### src/rtl/mux_arbitro_rr_pkg.sv
// Shared constants for the mux_arbitro_rr channel multiplexer.
// The mode encodings are used by the top level and by the testbench.
package mux_pkg;

    localparam logic MODE_FIXED = 1'b0;
    localparam logic MODE_RR    = 1'b1;

endpackage

### src/rtl/mux_arbitro_rr_arbiter.sv
// Purely combinational round-robin arbiter.
// It scans req starting at ptr and wraps modulo N.
module rr_arbiter #(
    parameter int N    = 4,
    parameter int SELW = $clog2(N)
) (
    input  logic [N-1:0]    req,
    input  logic [SELW-1:0] ptr,
    output logic [SELW-1:0] grant,
    output logic            grant_valid
);

    logic w_found;

    // The first requester at or after ptr wins; later matches are ignored.
    always_comb begin
        grant       = '0;
        grant_valid = |req;
        w_found     = 1'b0;
        for (int k = 0; k < N; k++) begin
            if (!w_found && req[(int'(ptr) + k) % N]) begin
                grant   = SELW'((int'(ptr) + k) % N);
                w_found = 1'b1;
            end
        end
    end

endmodule

### src/rtl/mux_arbitro_rr.sv
// N-to-1 data multiplexer with one output register and fixed or round-robin selection.
// Defining MUX_ARBITRO_RR_PARITY_EN adds an even-parity output, out_par, that is registered with out_data.
module mux_arbitro_rr
    import mux_pkg::*;
#(
    parameter int WIDTH = 8,
    parameter int N     = 4,
    parameter int SELW  = $clog2(N)
) (
    input  logic               clk,
    input  logic               rst,
    input  logic [N*WIDTH-1:0] in_data,
    input  logic [N-1:0]       in_valid,
    output logic [N-1:0]       in_ready,
    input  logic               mode,
    input  logic [SELW-1:0]    sel,
    output logic [WIDTH-1:0]   out_data,
    output logic [SELW-1:0]    out_ch,
    output logic               out_valid,
    input  logic               out_ready
`ifdef MUX_ARBITRO_RR_PARITY_EN
    ,
    output logic               out_par
`endif
);

    logic [SELW-1:0]  r_ptr;
    logic [WIDTH-1:0] r_outData;
    logic [SELW-1:0]  r_outCh;
    logic             r_outValid;

    logic [SELW-1:0]  w_rrGrant;
    logic             w_rrValid;
    logic [SELW-1:0]  w_grant;
    logic             w_grantValid;
    logic             w_load;
    logic             w_transfer;
    logic [WIDTH-1:0] w_selData;

    rr_arbiter #(
        .N    (N),
        .SELW (SELW)
    ) u_rr_arbiter (
        .req         (in_valid),
        .ptr         (r_ptr),
        .grant       (w_rrGrant),
        .grant_valid (w_rrValid)
    );

    // An out-of-range sel in fixed mode produces no grant.
    always_comb begin
        w_grant      = '0;
        w_grantValid = 1'b0;
        if (mode == MODE_RR) begin
            w_grant      = w_rrGrant;
            w_grantValid = w_rrValid;
        end else if (int'(sel) < N) begin
            w_grant      = sel;
            w_grantValid = in_valid[sel];
        end
    end

    assign w_load     = !r_outValid || out_ready;
    assign w_transfer = w_load && w_grantValid;
    assign w_selData  = in_data[int'(w_grant)*WIDTH +: WIDTH];

    always_comb begin
        in_ready = '0;
        if (!rst && w_transfer) begin
            in_ready[w_grant] = 1'b1;
        end
    end

    // The pointer moves only on round-robin transfers, so fixed-mode traffic leaves the rotation untouched.
    always_ff @(posedge clk or posedge rst) begin
        if (rst) begin
            r_ptr      <= '0;
            r_outData  <= '0;
            r_outCh    <= '0;
            r_outValid <= 1'b0;
        end else if (w_load) begin
            if (w_grantValid) begin
                r_outData  <= w_selData;
                r_outCh    <= w_grant;
                r_outValid <= 1'b1;
                if (mode == MODE_RR) begin
                    r_ptr <= (int'(w_grant) == N-1) ? '0 : w_grant + SELW'(1);
                end
            end else begin
                r_outValid <= 1'b0;
            end
        end
    end

`ifdef MUX_ARBITRO_RR_PARITY_EN
    logic r_outPar;

    always_ff @(posedge clk or posedge rst) begin
        if (rst) begin
            r_outPar <= 1'b0;
        end else if (w_transfer) begin
            r_outPar <= ^w_selData;
        end
    end

    assign out_par = r_outPar;
`endif

    assign out_data  = r_outData;
    assign out_ch    = r_outCh;
    assign out_valid = r_outValid;

endmodule

### config.mk
export PLATFORM = asap7
export DESIGN_NAME = mux_arbitro_rr
export DESIGN_NICKNAME = d
export VERILOG_FILES = /design/src/rtl/mux_arbitro_rr_pkg.sv /design/src/rtl/mux_arbitro_rr_arbiter.sv /design/src/rtl/mux_arbitro_rr.sv
export SDC_FILE = /design/constraint.sdc
export NUM_CORES = 1
export LEC_CHECK = 0
export ABC_AREA = 1
export BUFFER_PORTS_ARGS = -buffer_cell BUFx2_ASAP7_75t_R
export CAP_MARGIN = 0
export CORE_ASPECT_RATIO = 1.5
export CORE_MARGIN = 2.5
export CORE_UTILIZATION = 43
export CORNER = TC
export CTS_BUF_LIST = BUFx2_ASAP7_75t_R BUFx4_ASAP7_75t_R BUFx8_ASAP7_75t_R
export DETAILED_ROUTE_END_ITERATION = 16
export PLACE_DENSITY = 0.7
export SYNTH_ARGS = -nofsm -noshare
export SYNTH_HDL_FRONTEND = slang
export SYNTH_SLANG_ARGS = --single-unit
### constraint.sdc
# times in ps, capacitances in fF
create_clock -name clk -period 410 [get_ports clk]
set_input_delay 82 -clock clk [delete_from_list [all_inputs] [get_ports clk]]
set_output_delay 82 -clock clk [all_outputs]
set_load 2 [all_outputs]
==> results of run 1 <==
kinds of logic (layout without fill, tap and decap cells):
| family | after synthesis | count (layout) | share of synthesized area |
|---|---|---|---|
| buf+inv | 37 | 123 | 0.1100 |
| flops | 13 | 13 | 0.2174 |
| other cells | 1 | 13 | 0.001929 |
| simple gates | 97 | 97 | 0.3871 |
| compound gates | 54 | 54 | 0.2682 |
| xor+xnor | 2 | 2 | 0.01543 |
cell type report:
type                    count  share of cell area
flip-flops and latches     13              0.1538
multi-input cells         153              0.4875
well taps                  64             0.05826
clock buffers               4            0.009103
inverters                  28             0.04233
tie cells                  13             0.01775
repair buffers             91              0.2312
per-stage QoR:
stage | cells | setup TNS (ps)
2_1_floorplan | 216 | 0
3_3_place_gp | 345 | 0
3_5_place_dp | 345 | 0
4_1_cts | 364 | -104.4
5_1_grt | 366 | -158.7
6_report | 366 | -110.2
worst paths after layout:
check | cells after the start | to | slack (ps)
setup / recovery | 13 | in_ready[1] | -30
hold / removal | 2 | out_data[3]$_DFFE_PP0P_ | 60
setup reg to reg | 16 | out_data[6]$_DFFE_PP0P_ | 24
hold reg to reg | 2 | out_data[0]$_DFFE_PP0P_ | 69
max in group asynchronous | 3 | out_data[1]$_DFFE_PP0P_ | 287
min in group clk | 3 | out_data[5]$_DFFE_PP0P_ | 61
cell usage in the layout (no fill, tap or decap), drive strengths merged:
cell / Yosys / routed
AND4: 2 / 2
BUF: 9 / 95
AOI21: 28 / 28
OR3: 1 / 1
XNOR2: 1 / 1
NOR3: 1 / 1
OAI22: 2 / 2
AND3: 2 / 2
TIEHI: 1 / 13
NAND2: 51 / 51
AND2: 10 / 10
OA21: 3 / 3
OAI21: 13 / 13
NOR2: 29 / 29
XOR2: 1 / 1
DFFASRHQN: 13 / 13
INV: 28 / 28
NAND3: 1 / 1
AO21: 8 / 8
power breakdown:
group | switching, uW | internal [uW] | total (uW)
Clock | 12.5 | 9.91 | 22.4
Combinational | 162 | 123 | 284
Sequential | 7.90 | 56.0 | 63.9
Total | 182 | 189 | 371
what timing repair did:
action / CTS / global route
resized for setup: 17 / 0
endpoints found under the setup margin: 4 / 4
setup buffers: 14 / 2
pin swaps: 19 / 3
cloned: 1 / 0
registers in the layout, summed over array words and instances (netlist names):
| signal | count |
|---|---|
| out_valid | 1 |
| r_ptr | 2 |
| out_data | 8 |
| out_ch | 2 |
routing by layer:
metal,vias up,wire length [um],GRT usage
M7,-,0,0
M6,0,0,0
M5,2,22,0.01638
M4,19,99,0.03827
M3,107,299,0.1030
M2,979,169,0.07657
M1,818,-,-
==> metrics.md, run 1 <==
| Metric | Value |
|---|---|
| Outcome | `finished, violations left` |
| Violations in the final reports | `setup timing` |
| Routed wirelength normalized by instance count | `1.612 um` |
| Share of cells above drive strength 1 | `0.3974` |
| Cell count after synthesis | `204` |
| Boundary Pins | `57` |
| Vias in the first global route | `around 1.9k` |
| Root Buffer Master | `BUFx2_ASAP7_75t_R` |
| Syn Area/Cell | `0.1111 um^2` |
| Count of TritonRoute iterations in the first routing pass | `2` |
| Skew final | `3.052 ps` |
| Synth top area cells | `DFFASRHQNx1_ASAP7_75t_R, NAND2x1_ASAP7_75t_R, AOI21x1_ASAP7_75t_R, NOR2x1_ASAP7_75t_R, OAI21x1_ASAP7_75t_R` |
| # nets final | `345` |
| Post-DRT Antenna Nets | `0` |
| Tightest Hold Check Type | `input pin to async pin` |
| Total number of vias | `approximately 1.9k` |
| Count of max-cap constraint violations | `0` |
| Pre-CTS setup slack | `4.705 ps` |
| Global-route congestion overflow total | `0` |
| Crit-path max cell delay | `slightly below 70 ps` |
| Achievable frequency | `2271 MHz` |
| Number of core rows | `32` |
| Highest fanout seen on the critical path | `6` |
| RSZ-0062 raised after global routing | `true` |
| Number of buffers added by the clock tree synthesis step | `3` |
| List of cells traversed by the critical path | `BUFx6f > INVx6 > NAND2x2 > AOI21x1 > AOI21x1 > NAND2x2 > NOR2x1 > NAND2x1 > AOI21x1 > BUFx6f > INVx4 > AND4x1 > BUFx3` |
| Startpoint kind of the worst setup timing path | `flop` |
| Most frequent cell after synthesis | `NAND2x1_ASAP7_75t_R` |
| Top post-synthesis cells by count | `NAND2x1_ASAP7_75t_R, NOR2x1_ASAP7_75t_R, AOI21x1_ASAP7_75t_R` |
| Die extent in x | `10.93 um` |
| Area of the multi-input gates | `around 16 um^2` |
| Worst path most repeated cell | `AOI21x1_ASAP7_75t_R` |
| Aggregate routed wire length | `slightly below 600 um` |
| Via density per instance | `5.260` |
| Number of port buffers | `56` |
| Initial cell density of the core | `0.4458` |
| Crit-path slowest cell | `DFFASRHQNx1_ASAP7_75t_R` |
| Global-route wire length before repair | `946 um` |
| Most used DFF post-synth | `DFFASRHQNx1_ASAP7_75t_R` |
| Worst max-slew margin expressed relative to the limit | `0.6630` |
| Final clock period utilization by the worst path | `1.074` |
| Data required time of the worst path | `328 ps` |
| Die height | `roughly 14 um` |
| Placeable Area | `approximately 51 um^2` |
| Least-Margin Pin Slew | `about 110 ps` |
| Final cell utilization of the core | `0.6299` |
| Arrival time worst endpoint | `358 ps` |
| Hold violation total from the final report | `0` |
| Critical path buffers and inverters | `5` |
| Violation count after the first detailed-routing iteration | `25` |
| Endpoint type of the worst setup path | `output pin` |
| Proportion of netlist area held by the largest area contributor | `0.2174` |
| Count of fill cells added during filler insertion | `284` |
| Flip-flop and latch area | `4.928 um^2` |
| Area post-placement | `29.64 um^2` |
| Yosys top cell by area | `DFFASRHQNx1_ASAP7_75t_R` |
| Total Die Area | `151.8 um^2` |
| CTS clk-pin slew, worst paths | `roughly 24 ps` |
| Largest voltage drop on the vdd net | `5936 uV` |
| Clock Sinks | `13` |
| Final hold slack | `roughly 60 ps` |
| Total number of yosys warnings | `1` |
| Cell family with most CP delay | `buffers and inverters` |
| Endpoints failing setup | `4` |
| Synth Register Bits | `13` |
| Leakage Power | `approximately 0.023 uW` |
| Post-layout minimum cycle time | `440.3 ps` |
| Max Transition Viols Final | `0` |
| Area growth syn-to-layout | `41.29%` |
| Skew-Pair Late Insertion Delay | `about 42 ps` |
| Sum of internal, switching and leakage power | `between 300 and 400 uW` |
| Number of DRC violations after detailed routing | `0` |
| Count of H-tree levels built during CTS | `1` |
| Global router's overall resource usage | `0.04808` |
| Cell area power density | `11570 nW/um^2` |
| Seq/Total Area, Yosys | `0.2174` |
| Origin of the critical flop-to-flop path | `r_ptr[0]$_DFFE_PP0P_` |
| Setup CP Type | `flop to output pin` |
| Post-DP HPWL | `509.4 um` |
| Number of inserted diodes | `0` |
| Count of different cell masters after synthesis | `26` |
| Hold_buf cts | `0` |
| CTS tree | `built` |
| RD Place Congestion | `0.4878` |
| Share of synthesized registers carrying an async set or reset | `1.000` |
| Layout Cell Area excl Fill | `32.03 um^2` |
| Largest net degree at the start of global routing | `19` |
| Start point of the critical path | `r_ptr[0]$_DFFE_PP0P_` |
| Mapped Area | `approximately 23 um^2` |
| Deepest clock path buffer count | `2` |
| Setup slack after layout | `-30.32 ps` |
(Power assumes the default switching activity.)
==> inputs of run 2 (changes only) <==
--- a/config.mk
+++ b/config.mk
@@ -6,7 +6,6 @@
 export NUM_CORES = 1
 export LEC_CHECK = 0
 export ABC_AREA = 1
-export BUFFER_PORTS_ARGS = -buffer_cell BUFx2_ASAP7_75t_R
 export CAP_MARGIN = 0
 export CORE_ASPECT_RATIO = 1.5
 export CORE_MARGIN = 2.5
@@ -14,7 +13,8 @@
 export CORNER = TC
 export CTS_BUF_LIST = BUFx2_ASAP7_75t_R BUFx4_ASAP7_75t_R BUFx8_ASAP7_75t_R
 export DETAILED_ROUTE_END_ITERATION = 16
-export PLACE_DENSITY = 0.7
+export DONT_BUFFER_PORTS = 1
+export PLACE_DENSITY = 0.69
 export SYNTH_ARGS = -nofsm -noshare
 export SYNTH_HDL_FRONTEND = slang
 export SYNTH_SLANG_ARGS = --single-unit
==> metrics.md, run 2 (synthesis results as in run 1) <==
| Metric | Value |
|---|---|
| # nets final | `285 (was 345)` |
| Hold_buf cts | `0 (unchanged)` |
| Count of H-tree levels built during CTS | `1 (unchanged)` |
| Most common cell after layout, fill and taps aside | `NAND2x1_ASAP7_75t_R (was BUFx2_ASAP7_75t_R)` |
| Sum of internal, switching and leakage power | `353.5 uW (was 370.7 uW)` |
| Endpoint type of the worst setup path | `output pin (unchanged)` |
| Number of DRC violations after detailed routing | `0 (unchanged)` |
| Least-Margin Pin Slew | `94.84 ps (was 107.8 ps)` |
| Area post-placement | `24.95 um^2 (was 29.64 um^2)` |
| Skew-Pair Late Insertion Delay | `41 ps (was 42 ps)` |
| Setup CP Type | `flop to output pin (unchanged)` |
| Highest fanout seen on the critical path | `7 (was 6)` |
| Share of cells above drive strength 1 | `0.2686 (was 0.3974)` |
| M3 layer wire length in the routed design | `279 um (was 299 um)` |
| Global-route wire length before repair | `879 um (was 946 um)` |
| Die height | `13.89 um (unchanged)` |
| Count of fill cells added during filler insertion | `278 (was 284)` |
| M4 routed wirelength | `114 um (was 99 um)` |
| Worst max-slew margin expressed relative to the limit | `0.7036 (was 0.6630)` |
| Number of placed cells counting well taps | `282 (was 345)` |
| Largest net degree at the start of global routing | `19 (unchanged)` |
| Count of TritonRoute iterations in the first routing pass | `2 (unchanged)` |
| Violation count after the first detailed-routing iteration | `49 (was 25)` |
| Area growth syn-to-layout | `23.92% (was 41.29%)` |
| Area of the multi-input gates | `15.88 um^2 (was 15.62 um^2)` |
| Global-route congestion overflow total | `0 (unchanged)` |
| Startpoint kind of the worst setup timing path | `flop (unchanged)` |
| Global router's overall resource usage | `0.04499 (was 0.04808)` |
| Placeable Area | `50.86 um^2 (unchanged)` |
| Crit-path max cell delay | `64 ps (was 68 ps)` |
| Data required time of the worst path | `328 ps (about the same)` |
| Deepest clock path buffer count | `2 (unchanged)` |
| Number of buffers added by the clock tree synthesis step | `3 (unchanged)` |
| Tightest Hold Check Type | `input pin to async pin (unchanged)` |
| Highest-count cells in the layout ignoring fill and taps | `NAND2x1_ASAP7_75t_R, AOI21x1_ASAP7_75t_R, INVx1_ASAP7_75t_R (was BUFx2_ASAP7_75t_R, NAND2x1_ASAP7_75t_R, BUFx3_ASAP7_75t_R)` |
| Finished Layout Cells | `306 (was 366)` |
| List of cells traversed by the critical path | `BUFx6f > BUFx6f > NAND2x2 > INVx2 > OAI21x1 > AO21x1 > NAND2x1 > NOR2x1 > AOI21x1 > BUFx6f > INVx4 > AND4x2 (was BUFx6f > INVx6 > NAND2x2 > AOI21x1 > AOI21x1 > NAND2x2 > NOR2x1 > NAND2x1 > AOI21x1 > BUFx6f > INVx4 > AND4x1 > BUFx3)` |
| Boundary Pins | `57 (unchanged)` |
| Final-layout setup total negative slack | `-60.33 ps (was -110.2 ps)` |
| Root Buffer Master | `BUFx2_ASAP7_75t_R (unchanged)` |
| Cell area power density | `12580 nW/um^2 (was 11570 nW/um^2)` |
| Final clock period utilization by the worst path | `1.046 (was 1.074)` |
| Total Die Area | `151.8 um^2 (unchanged)` |
| Final cell utilization of the core | `0.5525 (was 0.6299)` |
| Vias in the first global route | `1674 (was 1923)` |
| Uppermost metal layer occupied by signal nets | `M5` |
| Violations in the final reports | `setup timing (unchanged)` |
| CTS tree | `built (unchanged)` |
| Flip-flop and latch area | `4.928 um^2 (unchanged)` |
| Endpoints failing setup | `4 (unchanged)` |
| Number of port buffers | `0 (was 56)` |
| Count of max-cap constraint violations | `0 (unchanged)` |
| Aggregate routed wire length | `573 um (was 590 um)` |
| Clock Sinks | `13 (unchanged)` |
| Wire length on M2 | `149 um (was 169 um)` |
| Number of inserted diodes | `0 (unchanged)` |
| Initial cell density of the core | `0.4458 (unchanged)` |
| Hold violation total from the final report | `0 (unchanged)` |
| Total number of vias | `1751 (was 1925)` |
| Post-DP HPWL | `481.3 um (was 509.4 um)` |
| Arrival time worst endpoint | `347 ps (was 358 ps)` |
| Post-layout minimum cycle time | `428.7 ps (was 440.3 ps)` |
| Crit-path slowest cell | `DFFASRHQNx1_ASAP7_75t_R (unchanged)` |
| Max FFs per register | `8 (unchanged)` |
| Skew final | `3.188 ps (was 3.052 ps)` |
| Via density per instance | `5.722 (was 5.260)` |
| RD Place Congestion | `0.5137 (was 0.4878)` |
| Largest voltage drop on the vdd net | `6168 uV (was 5936 uV)` |
| Layout Cell Area excl Fill | `28.10 um^2 (was 32.03 um^2)` |
| Routed wirelength normalized by instance count | `1.873 um (was 1.612 um)` |
| Worst path most repeated cell | `BUFx6f_ASAP7_75t_R (was AOI21x1_ASAP7_75t_R)` |
| Max Transition Viols Final | `0 (unchanged)` |
| RSZ-0062 raised after global routing | `true (unchanged)` |
| Number of core rows | `32 (unchanged)` |
| Setup slack after layout | `-18.69 ps (was -30.32 ps)` |
| Leakage Power | `0.01882 uW (was 0.02272 uW)` |
| Post-DRT Antenna Nets | `0 (unchanged)` |
| Die extent in x | `10.93 um (unchanged)` |
| Achievable frequency | `2333 MHz (was 2271 MHz)` |
| Outcome | `finished, violations left (unchanged)` |
| CTS clk-pin slew, worst paths | `24 ps (about the same)` |
==> run 2: cell types whose count changed in the layout (fill, tap and decap cells not counted), moves of 2 or more <==
cell	previous run	this run
AND3x1_ASAP7_75t_R	2	0
BUFx2_ASAP7_75t_R	56	4
BUFx3_ASAP7_75t_R	35	23
BUFx6f_ASAP7_75t_R	3	8
==> run 2: metal layers <==
layer	GRT usage	vias up
M7	0	-
M6	0	0
M5	0.01850	0
M4	0.04686	23
M3	0.09028	111
M2	0.06642	920
M1	-	697
==> run 2: cell type report <==
cell class | count | area share
clock buffer | 4 | 0.01038
inverter | 28 | 0.04930
multi-input combinational | 153 | 0.5651
sequential | 13 | 0.1754
tap | 64 | 0.06642
tie | 13 | 0.02024
timing repair buffer | 31 | 0.1131
==> run 2: power by group <==
group	switching (uW)	internal (uW)	leakage, uW
Clock	11.6	9.90	0.000273
Combinational	158	112	0.0162
Sequential	6.60	56.0	0.00231
==> run 2: worst max-delay path: cells and delay by family (launching register included) <==
kind | cells | cell delay, ps
buf+inv | 5 | 97
simple gates | 4 | 78
compound gates | 3 | 63
flops | 1 | 64
==> run 2: repair_timing <==
| item | in CTS | in global routing |
|---|---|---|
| setup buffers | 13 | 7 |
| setup endpoints to repair | 4 | 4 |
| gates resized for setup | 18 | 6 |
| pin swaps | 15 | 12 |
==> run 2: final timing paths <==
kind	from	end	slack, ps	depth (start not counted)
worst min-delay path	rst	out_data[0]$_DFFE_PP0P_	41	1
worst max register to register	r_ptr[0]$_DFFE_PP0P_	out_data[7]$_DFFE_PP0P_	32	15
max in group asynchronous	rst	r_ptr[1]$_DFFE_PP0P_	307	2
worst min register to register	out_data[5]$_DFFE_PP0P_	out_data[5]$_DFFE_PP0P_	70	2
worst max-delay path	r_ptr[0]$_DFFE_PP0P_	in_ready[1]	-19	12
min in group clk	in_data[5]	out_data[5]$_DFFE_PP0P_	45	2
==> run 2: stage by stage <==
| stage | worst slack (ps) | hold slack, ps |
|---|---|---|
| 2_1_floorplan | 2.450 | 69.20 |
| 3_3_place_gp | 9.920 | 70.74 |
| 3_5_place_dp | 4.514 | 71.46 |
| 4_1_cts | -19.53 | 40.97 |
| 5_1_grt | -32.59 | 40.97 |
| 6_report | -18.69 | 40.98 |
